[src/rtl/rbp_pkg.sv]
// -----------------------------------------------------------------------------
// rbp_pkg
// Definitions shared by the rbp register-bus initiator and its users.
//   - Command codes. They are opaque to the host and only named here, so that
//     callers and responder benches use the same values.
//   - Bus widths.
//   - The host state encoding.
// -----------------------------------------------------------------------------
package rbp_pkg;

    localparam int RBP_CMD_W  = 4;
    localparam int RBP_DATA_W = 16;

    localparam logic [RBP_CMD_W-1:0] RBP_RESET_ADDR = 4'd0;
    localparam logic [RBP_CMD_W-1:0] RBP_READ       = 4'd1;
    localparam logic [RBP_CMD_W-1:0] RBP_POS_LO     = 4'd2;
    localparam logic [RBP_CMD_W-1:0] RBP_POS_HI     = 4'd3;
    localparam logic [RBP_CMD_W-1:0] RBP_FETCH      = 4'd4;
    localparam logic [RBP_CMD_W-1:0] RBP_START      = 4'd5;
    localparam logic [RBP_CMD_W-1:0] RBP_STOP       = 4'd6;
    localparam logic [RBP_CMD_W-1:0] RBP_TEST       = 4'd15;

    typedef enum logic [2:0] {
        ST_IDLE,
        ST_SETUP,
        ST_REQ,
        ST_RELEASE,
        ST_ABORT
    } rbp_state_t;

endpackage

[src/rtl/rbp_sync.sv]
// -----------------------------------------------------------------------------
// rbp_sync
// A STAGES-deep flip-flop chain that brings one asynchronous bit into the
// i_clk domain. STAGES must be at least 2.
//   i_clk : destination clock
//   i_rst : synchronous active-high reset; the chain is cleared so a stale
//           level cannot leak out of reset
//   i_d   : asynchronous input bit
//   o_q   : synchronized bit, STAGES clocks behind i_d
// -----------------------------------------------------------------------------
module rbp_sync #(
    parameter int STAGES = 2
) (
    input  logic i_clk,
    input  logic i_rst,
    input  logic i_d,
    output logic o_q
);

    logic [STAGES-1:0] r_sync;

    // NOTE: flops are written with non-blocking assignments. Every stage then
    // samples its neighbour's old value, so the chain shifts by exactly one
    // stage per clock and cannot collapse in a single clock.
    always_ff @(posedge i_clk) begin
        if (i_rst) begin
            r_sync <= '0;
        end else begin
            r_sync <= {r_sync[STAGES-2:0], i_d};
        end
    end

    assign o_q = r_sync[STAGES-1];

endmodule

[src/rtl/rbp_host.sv]
// -----------------------------------------------------------------------------
// rbp_host
// Initiator for the rbp register-bus protocol. A local user issues a single
// command or a burst of one command through a valid/ready port. The host runs
// one four-phase req/ack handshake per transaction and returns one 16-bit
// response for each transaction that completes. When an ack edge does not
// arrive in time, the host aborts and pulses rbp_rst to clear the responder.
//
// Parameters
//   SYNC_STAGES : depth of the synchronizer on rbp_ack (minimum 2)
//   TIMEOUT     : number of cycles to wait for an ack edge before aborting
//   LEN_W       : width of the burst-length field
//   RST_CYCLES  : length of the rbp_rst pulse after a timeout
//
// Ports
//   sys_clk, sys_rst : clock and synchronous active-high reset
//   cmd_valid/ready  : command handshake. Ready is high only in IDLE.
//   cmd_code         : rbp command code, passed through without decoding
//   cmd_len          : number of transactions; 0 is treated as 1
//   rsp_valid        : one-cycle pulse for each completed transaction
//   rsp_data         : rbp_data captured at that transaction's ack
//   rsp_last         : marks the final rsp_valid of a burst
//   err              : one-cycle pulse on timeout
//   busy             : host is not in IDLE
//   rbp_req/cmd/rst/dat : bus outputs to the responder; rbp_dat is constant 0
//   rbp_ack, rbp_data   : bus inputs from the responder (asynchronous)
// -----------------------------------------------------------------------------
module rbp_host
    import rbp_pkg::*;
#(
    parameter int SYNC_STAGES = 2,
    parameter int TIMEOUT     = 1023,
    parameter int LEN_W       = 16,
    parameter int RST_CYCLES  = 4
) (
    input  logic                  sys_clk,
    input  logic                  sys_rst,

    input  logic                  cmd_valid,
    output logic                  cmd_ready,
    input  logic [RBP_CMD_W-1:0]  cmd_code,
    input  logic [LEN_W-1:0]      cmd_len,

    output logic                  rsp_valid,
    output logic [RBP_DATA_W-1:0] rsp_data,
    output logic                  rsp_last,
    output logic                  err,
    output logic                  busy,

    output logic                  rbp_req,
    output logic [RBP_CMD_W-1:0]  rbp_cmd,
    output logic                  rbp_rst,
    output logic                  rbp_dat,
    input  logic                  rbp_ack,
    input  logic [RBP_DATA_W-1:0] rbp_data
);

    // The timeout counter stops at TIMEOUT-1 and the abort counter stops at
    // RST_CYCLES-1, so each counter is sized for its own terminal count.
    localparam int TMO_W   = (TIMEOUT    > 1) ? $clog2(TIMEOUT)    : 1;
    localparam int ABORT_W = (RST_CYCLES > 1) ? $clog2(RST_CYCLES) : 1;

    rbp_state_t            r_state,     w_state_nxt;
    logic [RBP_CMD_W-1:0]  r_cmd,       w_cmd_nxt;
    logic [LEN_W-1:0]      r_remain,    w_remain_nxt;
    logic [TMO_W-1:0]      r_tmo,       w_tmo_nxt;
    logic [ABORT_W-1:0]    r_abort_cnt, w_abort_cnt_nxt;
    logic                  r_req,       w_req_nxt;
    logic                  r_rst,       w_rst_nxt;
    logic                  r_rsp_valid, w_rsp_valid_nxt;
    logic [RBP_DATA_W-1:0] r_rsp_data,  w_rsp_data_nxt;
    logic                  r_rsp_last,  w_rsp_last_nxt;
    logic                  r_err,       w_err_nxt;

    logic                  w_ack_s;
    logic                  w_tmo_hit;

    rbp_sync #(
        .STAGES (SYNC_STAGES)
    ) u_ack_sync (
        .i_clk (sys_clk),
        .i_rst (sys_rst),
        .i_d   (rbp_ack),
        .o_q   (w_ack_s)
    );

    // The counter holds k during the k-th cycle after entering REQ or RELEASE.
    // Detecting TIMEOUT-1 here lets the abort, registered at this edge, show
    // up exactly TIMEOUT cycles after entry.
    assign w_tmo_hit = (r_tmo == TMO_W'(TIMEOUT - 1));

    always_comb begin
        // NOTE: every next-state value gets a default first. No path through
        // the case statement leaves a signal unassigned, which would infer a
        // latch.
        w_state_nxt     = r_state;
        w_cmd_nxt       = r_cmd;
        w_remain_nxt    = r_remain;
        w_tmo_nxt       = r_tmo;
        w_abort_cnt_nxt = r_abort_cnt;
        w_req_nxt       = r_req;
        w_rst_nxt       = 1'b0;
        w_rsp_valid_nxt = 1'b0;
        w_rsp_data_nxt  = r_rsp_data;
        w_rsp_last_nxt  = 1'b0;
        w_err_nxt       = 1'b0;

        unique case (r_state)
            ST_IDLE: begin
                if (cmd_valid) begin
                    w_cmd_nxt    = cmd_code;
                    w_remain_nxt = (cmd_len == '0) ? LEN_W'(1) : cmd_len;
                    w_state_nxt  = ST_SETUP;
                end
            end

            // rbp_cmd has been stable for one full cycle before req rises.
            ST_SETUP: begin
                w_req_nxt   = 1'b1;
                w_tmo_nxt   = '0;
                w_state_nxt = ST_REQ;
            end

            ST_REQ: begin
                if (w_ack_s) begin
                    // rbp_data is sampled directly. The responder has held it
                    // since before ack rose, which is at least SYNC_STAGES
                    // cycles of settling.
                    w_rsp_data_nxt  = rbp_data;
                    w_rsp_valid_nxt = 1'b1;
                    w_rsp_last_nxt  = (r_remain == LEN_W'(1));
                    w_remain_nxt    = r_remain - LEN_W'(1);
                    w_req_nxt       = 1'b0;
                    w_tmo_nxt       = '0;
                    w_state_nxt     = ST_RELEASE;
                end else if (w_tmo_hit) begin
                    w_req_nxt       = 1'b0;
                    w_err_nxt       = 1'b1;
                    w_rst_nxt       = 1'b1;
                    w_abort_cnt_nxt = '0;
                    w_state_nxt     = ST_ABORT;
                end else begin
                    w_tmo_nxt = r_tmo + TMO_W'(1);
                end
            end

            ST_RELEASE: begin
                if (!w_ack_s) begin
                    w_state_nxt = (r_remain != '0) ? ST_SETUP : ST_IDLE;
                end else if (w_tmo_hit) begin
                    w_err_nxt       = 1'b1;
                    w_rst_nxt       = 1'b1;
                    w_abort_cnt_nxt = '0;
                    w_state_nxt     = ST_ABORT;
                end else begin
                    w_tmo_nxt = r_tmo + TMO_W'(1);
                end
            end

            // rbp_rst was raised on entry and is held through the terminal
            // count, giving exactly RST_CYCLES high cycles. The rest of the
            // burst is dropped.
            ST_ABORT: begin
                if (r_abort_cnt == ABORT_W'(RST_CYCLES - 1)) begin
                    w_state_nxt = ST_IDLE;
                end else begin
                    w_rst_nxt       = 1'b1;
                    w_abort_cnt_nxt = r_abort_cnt + ABORT_W'(1);
                end
            end

            default: begin
                w_state_nxt = ST_IDLE;
            end
        endcase
    end

    always_ff @(posedge sys_clk) begin
        if (sys_rst) begin
            // NOTE: the response data register is cleared along with the
            // control state. Every registered output then has a defined value
            // out of reset, not just the ones that carry a valid strobe.
            r_state     <= ST_IDLE;
            r_cmd       <= '0;
            r_remain    <= '0;
            r_tmo       <= '0;
            r_abort_cnt <= '0;
            r_req       <= 1'b0;
            r_rst       <= 1'b1;  // held during reset to clear a stale responder ack
            r_rsp_valid <= 1'b0;
            r_rsp_data  <= '0;
            r_rsp_last  <= 1'b0;
            r_err       <= 1'b0;
        end else begin
            r_state     <= w_state_nxt;
            r_cmd       <= w_cmd_nxt;
            r_remain    <= w_remain_nxt;
            r_tmo       <= w_tmo_nxt;
            r_abort_cnt <= w_abort_cnt_nxt;
            r_req       <= w_req_nxt;
            r_rst       <= w_rst_nxt;
            r_rsp_valid <= w_rsp_valid_nxt;
            r_rsp_data  <= w_rsp_data_nxt;
            r_rsp_last  <= w_rsp_last_nxt;
            r_err       <= w_err_nxt;
        end
    end

    assign cmd_ready = (r_state == ST_IDLE);
    assign busy      = (r_state != ST_IDLE);
    assign rsp_valid = r_rsp_valid;
    assign rsp_data  = r_rsp_data;
    assign rsp_last  = r_rsp_last;
    assign err       = r_err;
    assign rbp_req   = r_req;
    assign rbp_cmd   = r_cmd;
    assign rbp_rst   = r_rst;
    assign rbp_dat   = 1'b0;

endmodule

[config.mk]
export PLATFORM = asap7
export DESIGN_NAME = rbp_host
export DESIGN_NICKNAME = d
export VERILOG_FILES = /design/src/rtl/rbp_pkg.sv /design/src/rtl/rbp_sync.sv /design/src/rtl/rbp_host.sv
export SDC_FILE = /design/constraint.sdc
export NUM_CORES = 1
export LEC_CHECK = 0
export BUFFER_PORTS_ARGS = -buffer_cell BUFx2_ASAP7_75t_R
export CAP_MARGIN = 30
export CORE_MARGIN = 0.75
export CORE_UTILIZATION = 40
export CORNER = BC
export DETAILED_ROUTE_END_ITERATION = 7
export PLACE_DENSITY_LB_ADDON = 0.05
export SLEW_MARGIN = 0
export SYNTH_ARGS = -nofsm -noshare
export SYNTH_HDL_FRONTEND = slang
export SYNTH_SLANG_ARGS = --single-unit
[constraint.sdc]
# times in ps, capacitances in fF
create_clock -name sys_clk -period 309 [get_ports sys_clk]
set_input_delay 30.9 -clock sys_clk [delete_from_list [all_inputs] [get_ports sys_clk]]
set_output_delay 30.9 -clock sys_clk [all_outputs]
set_load 2 [all_outputs]
; Yosys cells after proc, flatten, opt, wreduce, memory -nomap -nowiden
; Index checks and enable logic that the tools add are counted.
[totals]
ff_bits = 58
inputBits = 40
output_inout_bits = 28
word_cells = 78
[classes]
n_addsub = 3
eq_ne = 14
n_mux = 30
bitwise = 2
n_reduce_logical = 17
[ops]
columns = operator, count
row1 = two-way mux 16 bit, 3
row2 = one-hot mux 16 bit (2 select lines), 1
row3 = two-way mux 10 bit, 3
row4 = one-hot mux 10 bit (3 select lines), 1
row5 = "== test 16 x 1 -> 1 bit, second input constant", 1
row6 = zero test 16 bit, 1
row7 = nonzero test 16 bit, 1
row8 = "subtractor 16 x 1 -> 16 bit, second input constant", 1
row9 = two-way mux 3 bit, 5
row10 = one-hot mux 3 bit (5 select lines), 1
row11 = "adder 10 x 1 -> 10 bit, second input constant", 1
row12 = "== test 10 bit, second input constant", 1
row13 = AND reduction 2 bit, 5
row14 = nonzero test 3 bit, 3
row15 = two-way mux 1 bit, 8
row16 = two-way mux 2 bit, 4
row17 = "inequality test 2 bit, second input constant", 4
row18 = "== test 3 x 2 -> 1 bit, second input constant", 2
row19 = one-hot mux 2 bit (3 select lines), 1
row20 = "inequality test 2 x 1 -> 1 bit, second input constant", 2
row21 = one-hot mux 1 bit (2 select lines), 2
row22 = AND reduction 4 bit, 1
row23 = nonzero test 2 bit, 2
row24 = "== test 3 x 1 -> 1 bit, second input constant", 1
row25 = 10 further kinds, 11

; Longest topological paths before layout
; Gate-level depths: netlist (run 1).
[logic_depth]
word_depth = 4
mapped_depth = 8
depth_no_buf = 5

; Modules after synthesis
; A second synthesis (run 1) with hierarchy kept.
[hier_totals]
hier_cells = 348
area_unflattened_um2 = 43.128
[by_module_without_submodules]
columns = module, instances, cells_per_inst, area_each_um2, seq_area_each_um2
row1 = rbp_host, 1, 342, 42.209, 16.330
row2 = rbp_sync, 1, 6, 0.919, 0.583

; Least setup slack after synthesis (run 1)
; OpenSTA, ideal clock, no wires.
[synth_path]
path_kind = reg2reg
from = reg r_remain[0]
to = reg r_remain[15]
setup_time_ps = 15.3
arrival_ps = 176.2
t_required_ps = 293.7
slack_ps = 117.5
path_stages_with_launch = 6
path_buffers = 0
period_less_slack_ps = 191.5
cell_sequence = DFFHQNx1 -> AND4x2 -> AND5x2 -> AND4x1 -> OA21x2 -> AO221x2
[synth_via]
elab_chain_cells = 3
[synth_rtl]
columns = element, line
row1 = "start, declared", rbp_host.sv:65  ; logic [LEN_W-1:0] r_remain, w_remain_nxt;
row2 = "start signal, assigned", rbp_host.sv:197  ; r_remain <= w_remain_nxt;
row3 = subtractor 16 x 1 -> 16 bit, rbp_host.sv:132  ; w_remain_nxt = r_remain - LEN_W'(1);
row4 = two-way mux 16 bit, rbp_host.sv:125  ; if (w_ack_s) begin
row5 = one-hot mux 16 bit (2 select lines), rbp_host.sv:108  ; unique case (r_state)
; No other way between the ends. The select of a mux whose other input is x is not followed.
; A chain may end at the register's enable or synchronous reset.

; Worst setup path after layout (run 1)
[layout_path]
from = reg r_state[1]
to = reg r_remain[0]
[layout_via]
elab_chain_cells = 3
word_cells_on_any_way = 7
classes_between = eq/ne: 3 / mux: 1 / reduce/logical: 3
[layout_rtl]
columns = element, line
row1 = "start, declared", rbp_host.sv:63  ; rbp_state_t r_state, w_state_nxt;
row2 = "start signal, assigned", rbp_host.sv:195  ; r_state <= w_state_nxt;
row3 = == test 3 x 2 -> 1 bit or zero test 3 bit (tied branches), rbp_host.sv:108
row4 = inequality test 2 x 1 -> 1 bit (no source line) (tied with other cells), --
row5 = AND reduction 3 bit (no source line), --
; Several ways; a longest one is shown, not always the timed one.

==> results of run 1 <==
==> cell families (layout without fill, tap and decap cells) <==
family	after synthesis	count (layout)	synth area share
AOI/OAI and AO/OA	111	111	0.273
and+or+nand+nor	106	106	0.230
buffers and inverters	70	140	0.0954
DFF	58	58	0.386
xor gates and xnor gates	4	4	0.0146
other	1	1	0.000998
==> cell usage after synthesis <==
cell	instances
DFFHQNx1	58
INVx1	48
AO21x1	42
OA211x2	24
AND3x1	22
OA21x2	20
AND2x2	18
NAND2x1	13
BUFx2	12
OR3x1	12
AND4x1	11
NOR2x1	10
OAI21x1	8
OR4x1	7
AOI21x1	5
OR5x1	4
AND5x1	3
AO32x1	3
AOI211x1	3
AOI221x1	3
BUFx3	3
BUFx6f	3
XOR2x2	3
OR2x2	2
AND3x4	1
AND4x2	1
AND5x2	1
AO221x2	1
AO22x1	1
BUFx12f	1
BUFx4f	1
INVx2	1
INVx3	1
OAI22x1	1
OR3x2	1
TIELOx1	1
XNOR2x2	1
==> metrics by stage <==
step	setup slack, ps	area, sq um	total power [mW]
2_1_floorplan	117	43.8	0.577
3_5_place_dp	73.0	49.3	0.611
4_1_cts	74.9	50.8	0.807
6_report	64.9	51.0	0.804
5_1_grt	63.6	51.0	0.831
3_3_place_gp	74.9	49.3	0.611
==> registers in the layout, indices dropped and copies added, names as in the netlist, 2 cells and up <==
register,cells
r_state,3
r_abort_cnt,2
rsp_data,16
u_ack_sync.r_sync,2
r_remain,16
rbp_cmd,4
r_tmo,10
==> layer usage <==
layer,GRT usage,share of wire
M2,0.179,0.42
M3,0.156,0.48
M4,0.0222,0.047
M5,0.0316,0.047
M6,0,0
M7,0,0
==> power by group through the flow <==
stage | Combinational (mW) | Clock [mW] | Sequential, mW
6_report | 0.253 | 0.203 | 0.348
4_1_cts | 0.253 | 0.207 | 0.348
3_3_place_gp | 0.251 | 0 | 0.359
5_1_grt | 0.265 | 0.215 | 0.350
2_1_floorplan | 0.224 | 0 | 0.352
3_5_place_dp | 0.252 | 0 | 0.359
==> final timing paths <==
kind,cells past startpoint,slack (ps),endpoint
max,6,65,r_remain[0]
min,2,4,rsp_data[15]
max reg2reg,6,65,r_remain[0]
min reg2reg,1,34,u_ack_sync.r_sync[1]
==> area by class of cell <==
type	instances	area (sq um)	share of cell area
timing repair buffer	74	5.45	0.107
tap	76	2.22	0.0434
sequential	58	16.9	0.331
clock inverter	1	0.0729	0.00143
multi-input combinational	221	22.7	0.445
clock buffer	15	1.41	0.0277
tie	1	0.0437	0.000857
inverter	50	2.23	0.0437
==> worst max-delay path, stage by stage (launching register included) <==
cell	delay, ps
DFFHQNx1	62
NOR2x1	26
OA21x2	41
BUFx3	36
AND3x1	26
AO21x1	12
OA21x2	15
==> timing repair <==
item,4_1_cts,5_1_grt
hold buffers,1,3
hold endpoints to repair,1,3
setup endpoints to repair,0,0
==> run metrics, run 1 <==
Crit Path Max Fanout=30; Crit Path Class=flip-flop to flip-flop; Int Power=0.547 mW; net switching power=0.257 mW; first-pass GRT wire length=1430 um; ant diodes=0; Netlist Area Pre-Place=43.8 sq um; CTS tree=built; Slew @ Worst Pin=142 ps; M2 WL=372 um; register area share after synthesis=0.386; commonest non-fill, non-tap cell in the layout=BUFx2; DRT antenna net count=0; gpl congestion=0.514; Final Non-Filler Cells=496; Synth top area share=0.386; WL per Instance=1.79 um; final slew viol count=0; IO Pins=68; Layout Skew=3.14 ps; top cells by area, synth=DFFHQNx1 39%, AO21x1 8.4%, OA211x2 6.4%; Synth Register Bits=58; Reg clk slew, reported paths=22 ps; Gate power share=0.314; DR iter-0 viols=54; fraction of layout cells with a size suffix above 1=0.393; Peak VDD IR=5070 uV; PostCTS Resize Cnt=0; Inserted Clock Buffers=9; Yosys warnings=1; vias in the first global route=3,172; initial core utilization=0.410; setup bufs post-CTS=0; crit path launch=r_state[1]; total gr overflow=0; Fillers=573; final wirelength=890 um; die width=12.0 um; worst min path class=primary input to flip-flop; Layout Nets=455; clock period minus final worst setup slack=244 ps; # DRC=0; clock buffer depth=2; run status=completed; via count=3,305; M3 routed WL=431 um; most frequent cells in the layout=83 x BUFx2, 58 x DFFHQNx1, 48 x INVx1, 42 x AO21x1, 24 x OA211x2; part of the power in registers=0.433; M4 Routed Length=42 um; max cap viols=0; CTS Sinks=58; Netlist cell types=37; FMAX=4.10 GHz; RSZ-0062 raised after global routing=no; IO Port Bufs=66; Clk Latency, worst-skew pair=44 ps; area leader, netlist=DFFHQNx1; Die Area=143 sq um; Tcrit/Tclk final=0.790; Detailed Routing Iterations Pass 1=2; Area growth syn-to-layout=16.4%; largest net degree at the start of global routing=38; max_slew headroom=0.555; H-tree depth=3; syn_nets=390; TNS Setup=0 ps; Placed Cells=476; Pwr per Cell Area=15,700 nW/um^2; Detailed Place HPWL=636 um; post-layout util=0.477; clock share of power=0.253; CTS root buffer=BUFx2; final hold violations=0; Die Span Y=12.0 um; Vias/cell=6.66; Hold Path Origin=rbp_data[15]; crit start category=flip-flop; CP Capture Type=flip-flop; Post-Syn Area per Cell=0.125 sq um; CP arrival=281 ps; Cell Rows=38; total global-route track usage=0.0795; WHS=4.17 ps; Sw Ratio=0.320; Worst EP required=346 ps; reg2reg start=r_state[1]; Static Leak=31.0 nW; # setup viols final=0; CORE AREA=107 sq um; Mapped Cells=350
Power figures use the tool's default switching activity.
==> run 2, diff against run 1 <==
- ABC_AREA: default -> 1
- clock period: 309 -> 220 ps (I/O delays scaled with it)
==> run 2 against run 1 <==
Against the previous run:
- sequential power rose by 59%
- cell count is 14% higher
- global-route usage is essentially flat
- maximum frequency rose by 16%
- die area increased by 4.6%
- area after synthesis grew 5.3%
- sequential share of layout area fell by 3.4 points
- power grew 110%
- routed wire length grew 1.9%
- synthesized cell count is 9.1% higher
- final area grew 11%
- register-to-register slack lost 56 ps
- largest power group is now combinational cells
==> run metrics, run 2 <==
Die Area=150 sq um; vias in the first global route=3,455; Inserted Clock Buffers=9; Netlist cell types=31; Sw Ratio=0.391; register area share after synthesis=0.366; fraction of layout cells with a size suffix above 1=0.396; final slew viol count=0; net switching power=0.667 mW; Vias/cell=6.10; total gr overflow=0; WL per Instance=1.61 um; area occupied by multi-input gates=25.2 sq um; largest net degree at the start of global routing=30; crit start category=flip-flop; clock buffer depth=2; CP Capture Type=flip-flop; max incr delay on CP=49 ps; Worst EP required=255 ps; via count=3,436; ys flop type=DFFHQNx1; Area growth syn-to-layout=23.2%; most used cell, CP=NAND2x1; Clk Latency, worst-skew pair=46 ps; IO Port Bufs=66; Tcrit/Tclk final=0.960; Int Power=1.04 mW; Post-synth ARST share=0; ant diodes=0; Die Span Y=12.2 um; commonest non-fill, non-tap cell in the layout=BUFx2; part of the power in registers=0.324; Mapped Cells=382; most frequent cells in the layout=93 x BUFx2, 58 x DFFHQNx1, 57 x INVx1, 51 x NAND2x1, 42 x OA21x2; area leader, netlist=DFFHQNx1; final wirelength=907 um; Gate power share=0.443; H-tree depth=3; Synth top area share=0.366; Cell Rows=39; IO Pins=68; top cells by area, synth=DFFHQNx1 37%, NAND2x1 9.7%, OA21x2 9.3%; syn_nets=422; run status=completed; setup bufs post-CTS=0; Fillers=631; max_slew headroom=0.793; CTS Sinks=58; Layout Skew=2.97 ps; Layout Nets=520; total global-route track usage=0.0792; FMAX=4.74 GHz; FF+latch area=16.9 sq um; die width=12.2 um; final hold violations=0; Detailed Routing Iterations Pass 1=4; TNS Setup=0 ps; CORE AREA=113 sq um; # setup viols final=0; max cap viols=0; # DRC=0; RSZ-0062 raised after global routing=no; Crit-path slowest cell=DFFHQNx1; gpl congestion=0.540; clock share of power=0.232; Crit Path Class=flip-flop to flip-flop; Slew @ Worst Pin=66.1 ps; CTS root buffer=BUFx4; Netlist Area Pre-Place=46.2 sq um; Post-Syn Area per Cell=0.121 sq um; Reg clk slew, reported paths=15 ps; Synth top cells by count=58 x DFFHQNx1, 58 x INVx1, 51 x NAND2x1; CTS tree=built; worst min path class=primary input to flip-flop; Pwr per Cell Area=30,000 nW/um^2; DR iter-0 viols=51; WHS=2.97 ps; CP arrival=246 ps; post-layout util=0.505; Crit Path Max Fanout=20; worst path cell trace=INVx2, NAND2x2, NOR2x2, BUFx3, NAND2x1, NAND2x1, AO21x1, AOI21x1; initial core utilization=0.410; Synth Register Bits=58; Static Leak=34.6 nW; first-pass GRT wire length=1520 um; DRT antenna net count=0; clock period minus final worst setup slack=211 ps; Detailed Place HPWL=682 um; Peak VDD IR=10,600 uV; Yosys warnings=1
## run 2: changes by cell type in the layout (fill, tap and decap cells not counted), moves of 8 or more
cell,before,now
AND3x1,22,10
OR3x1,12,0
NAND2x1,13,51
BUFx2,83,93
OA211x2,24,7
AO21x1,42,22
AOI21x1,5,27
AND2x2,18,10
INVx1,48,57
OA21x2,20,42
BUFx4,0,9
NOR2x1,10,31
## run 2: worst max-delay path, delay by kind of cell (launching register included)
family | cells | cell delay [ps]
DFF | 1 | 49
and+or+nand+nor | 4 | 73
AOI/OAI and AO/OA | 2 | 28
buffers and inverters | 2 | 42
## run 2: cell families after synthesis
group / share of synthesized area
buffers and inverters: 0.0872
other: 0.000948
AND/OR/NAND/NOR: 0.269
flip-flops: 0.366
XOR/XNOR: 0.00347
AO/OA/AOI/OAI: 0.273
## run 2: worst paths after layout
check                                          start              endpoint  slack (ps)  depth (start not counted)
worst max-delay path                      r_state[1]          r_remain[12]           9                          8
worst min-delay path                      cmd_len[5]           r_remain[5]           3                          4
worst max register to register            r_state[1]          r_remain[12]           9                          8
worst min register to register  u_ack_sync.r_sync[0]  u_ack_sync.r_sync[1]          34                          1
## run 2: layout make-up
type,count,share of cell area
repair buffers,102,0.133
tie cells,1,0.000769
clock inverters,2,0.00256
well taps,78,0.0400
clock buffers,14,0.0354
multi-input cells,247,0.443
flip-flops and latches,58,0.297
inverters,61,0.0479
## run 2: per-stage QoR
| step | std cells | worst slack [ps] | power [mW] | instance area (sq um) |
|---|---|---|---|---|
| after floorplan | 382 | 27.6 | 1.21 | 46.2 |
| after global placement | 521 | 4.66 | 1.32 | 52.8 |
| after detailed placement | 521 | 0.605 | 1.32 | 52.8 |
| after CTS | 561 | 3.11 | 1.72 | 56.7 |
| after global routing | 563 | 2.17 | 1.77 | 56.9 |
| final | 563 | 8.81 | 1.71 | 56.9 |
## run 2: power by group through the flow
stage / Combinational (mW) / Sequential [mW] / Clock (mW)
finish: 0.757 / 0.554 / 0.396
global route: 0.797 / 0.558 / 0.415
CTS: 0.761 / 0.554 / 0.401
detailed placement: 0.749 / 0.568 / 0
global placement: 0.747 / 0.569 / 0
floorplan: 0.643 / 0.568 / 0
## run 2: timing repair
action,4_1_cts,5_1_grt
setup endpoints to repair,0,16
resized for setup,0,1
hold buffers,24,2
hold endpoints to repair,29,2
## run 2: per-layer routing
layer | global-route usage | wire, um
M3 | 0.149 | 424
M6 | 0 | 0
M2 | 0.180 | 386
M7 | 0 | 0
M4 | 0.0372 | 67
M5 | 0.0222 | 29
==> run 3, diff against run 2 <==
- CORE_MARGIN: 0.75 -> 1
==> run 3 against run 2 <==
Against the previous run:
- critical path depth is the same
- die area grew 8.3%
- cell count is 1.2% lower
- clock power fell by 17%
- clock-buffer cell count fell by 1
- clock skew is 0.30 ps lower
- largest cell class unchanged
- largest power group unchanged
==> run metrics, run 3 (synthesis results as in run 2) <==
run status=completed; Gate power share=0.458; Int Power=0.979 mW; most frequent cells in the layout=88 x BUFx2, 58 x DFFHQNx1, 57 x INVx1, 51 x NAND2x1, 42 x OA21x2; RSZ-0062 raised after global routing=no; CTS root buffer=BUFx4; Pwr per Cell Area=29,200 nW/um^2; crit path launch=r_state[1]; CP arrival=245 ps; CTS tree=built; reg2reg start=r_state[1]; CTS Sinks=58; final slew viol count=0; IO Port Bufs=66; Tcrit/Tclk final=0.960; Placed Cells=520; M2 WL=407 um; Detailed Routing Iterations Pass 1=2; ant diodes=0; Crit Path Max Fanout=20; Detailed Place HPWL=695 um; final wirelength=921 um; WL per Instance=1.66 um; vias in the first global route=3,271; Cell Rows=39; commonest non-fill, non-tap cell in the layout=BUFx2; design area=56.0 sq um; # DRC=0; net switching power=0.655 mW; total global-route track usage=0.0710; Crit Path Class=flip-flop to flip-flop; Layout Skew=2.67 ps; DRT antenna net count=0; CORE AREA=113 sq um; area occupied by multi-input gates=25.2 sq um; Area growth syn-to-layout=21.4%; IO Pins=68; Die Span Y=12.7 um; FMAX=4.73 GHz; # setup viols final=0; worst setup margin=8.74 ps; clock period minus final worst setup slack=211 ps; total gr overflow=0; setup bufs post-CTS=0; Layout Nets=515; Reg2Reg Depth=8; Setup crit end=r_remain[12]; die width=12.7 um; Clk Latency, worst-skew pair=45 ps; Reg clk slew, reported paths=15 ps; fraction of layout cells with a size suffix above 1=0.387; M3 routed WL=409 um; area post-placement=52.7 sq um; largest net degree at the start of global routing=30; FF+latch area=16.9 sq um; Worst EP required=254 ps; crit start category=flip-flop; max_slew headroom=0.809; via count=3,433; first-pass GRT wire length=1480 um; clock share of power=0.202; Fillers=637; M4 Routed Length=58 um; H-tree depth=3; r2r endpoint=r_remain[12]; max cap viols=0; Static Leak=33.9 nW; Peak VDD IR=9540 uV; Inserted Clock Buffers=9; Hold Path Depth=4; CP Capture Type=flip-flop; Die Area=162 sq um; clock buffer depth=2; Sw Ratio=0.401; Vias/cell=6.17; final hold violations=0; Final Non-Filler Cells=556; part of the power in registers=0.340; Slew @ Worst Pin=61.0 ps; TNS Setup=0 ps; gpl congestion=0.521; DR iter-0 viols=41; setup slack, reg-to-reg=9 ps; worst slack at placement=1.32 ps; Power Total=1.63 mW; worst min path class=primary input to flip-flop; initial core utilization=0.410
run 3: changes by cell type in the layout (fill, tap and decap cells not counted):
| cell | change |
|---|---|
| BUFx24 | -1 |
| BUFx4f | +1 |
| BUFx3 | -1 |
| BUFx2 | -5 |
| INVx3 | -1 |
run 3: worst min path at each step:
stage,end,startpoint,slack (ps)
after detailed placement,u_ack_sync.r_sync[1],u_ack_sync.r_sync[0],33
after CTS,rsp_data[13],rbp_data[13],0.09
after global routing,rsp_data[2],rbp_data[2],0.2
final,r_remain[13],cmd_len[13],3
after global placement,u_ack_sync.r_sync[1],u_ack_sync.r_sync[0],33
after floorplan,rsp_valid,sys_rst,19
run 3: per-layer routing:
layer  part of all wire  track usage
M2                 0.44        0.171
M3                 0.44        0.126
M4                0.063       0.0195
M5                0.050       0.0335
M6                    0            0
M7                    0            0
run 3: metrics by stage:
step / hold slack (ps) / util
floorplan: 19.3 / -
global placement: 33.1 / 0.468
detailed placement: 33.4 / 0.468
CTS: 0.0869 / 0.492
global route: 0.154 / 0.498
finish: 2.76 / 0.498
run 3: final cells by class:
| cell class | count | area share |
|---|---|---|
| Tie cell | 1 | 0.000781 |
| Tap cell | 78 | 0.0406 |
| Timing Repair Buffer | 97 | 0.129 |
| Clock buffer | 13 | 0.0289 |
| Multi-Input combinational cell | 247 | 0.449 |
| Inverter | 61 | 0.0487 |
| Sequential cell | 58 | 0.302 |
| Clock inverter | 1 | 0.00130 |
run 3: repair_timing:
action                     in CTS  in global routing
resized for setup               0                  1
setup endpoints to repair       0                 16
hold buffers                   14                  8
hold endpoints to repair       13                  8
run 3: worst max-delay path, stage by stage (launching register included):
cell	delay [ps]
DFFHQNx1	48
INVx2	10
NAND2x2	14
NOR2x2	18
BUFx3	31
NAND2x1	25
NAND2x1	16
AO21x1	20
AOI21x1	9
run 3: power groups by stage:
stage / logic (mW) / clock network [mW] / registers [mW]
floorplan: 0.643 / 0 / 0.568
global placement: 0.742 / 0 / 0.570
detailed placement: 0.742 / 0 / 0.571
CTS: 0.751 / 0.334 / 0.557
global route: 0.789 / 0.347 / 0.560
finish: 0.748 / 0.330 / 0.556
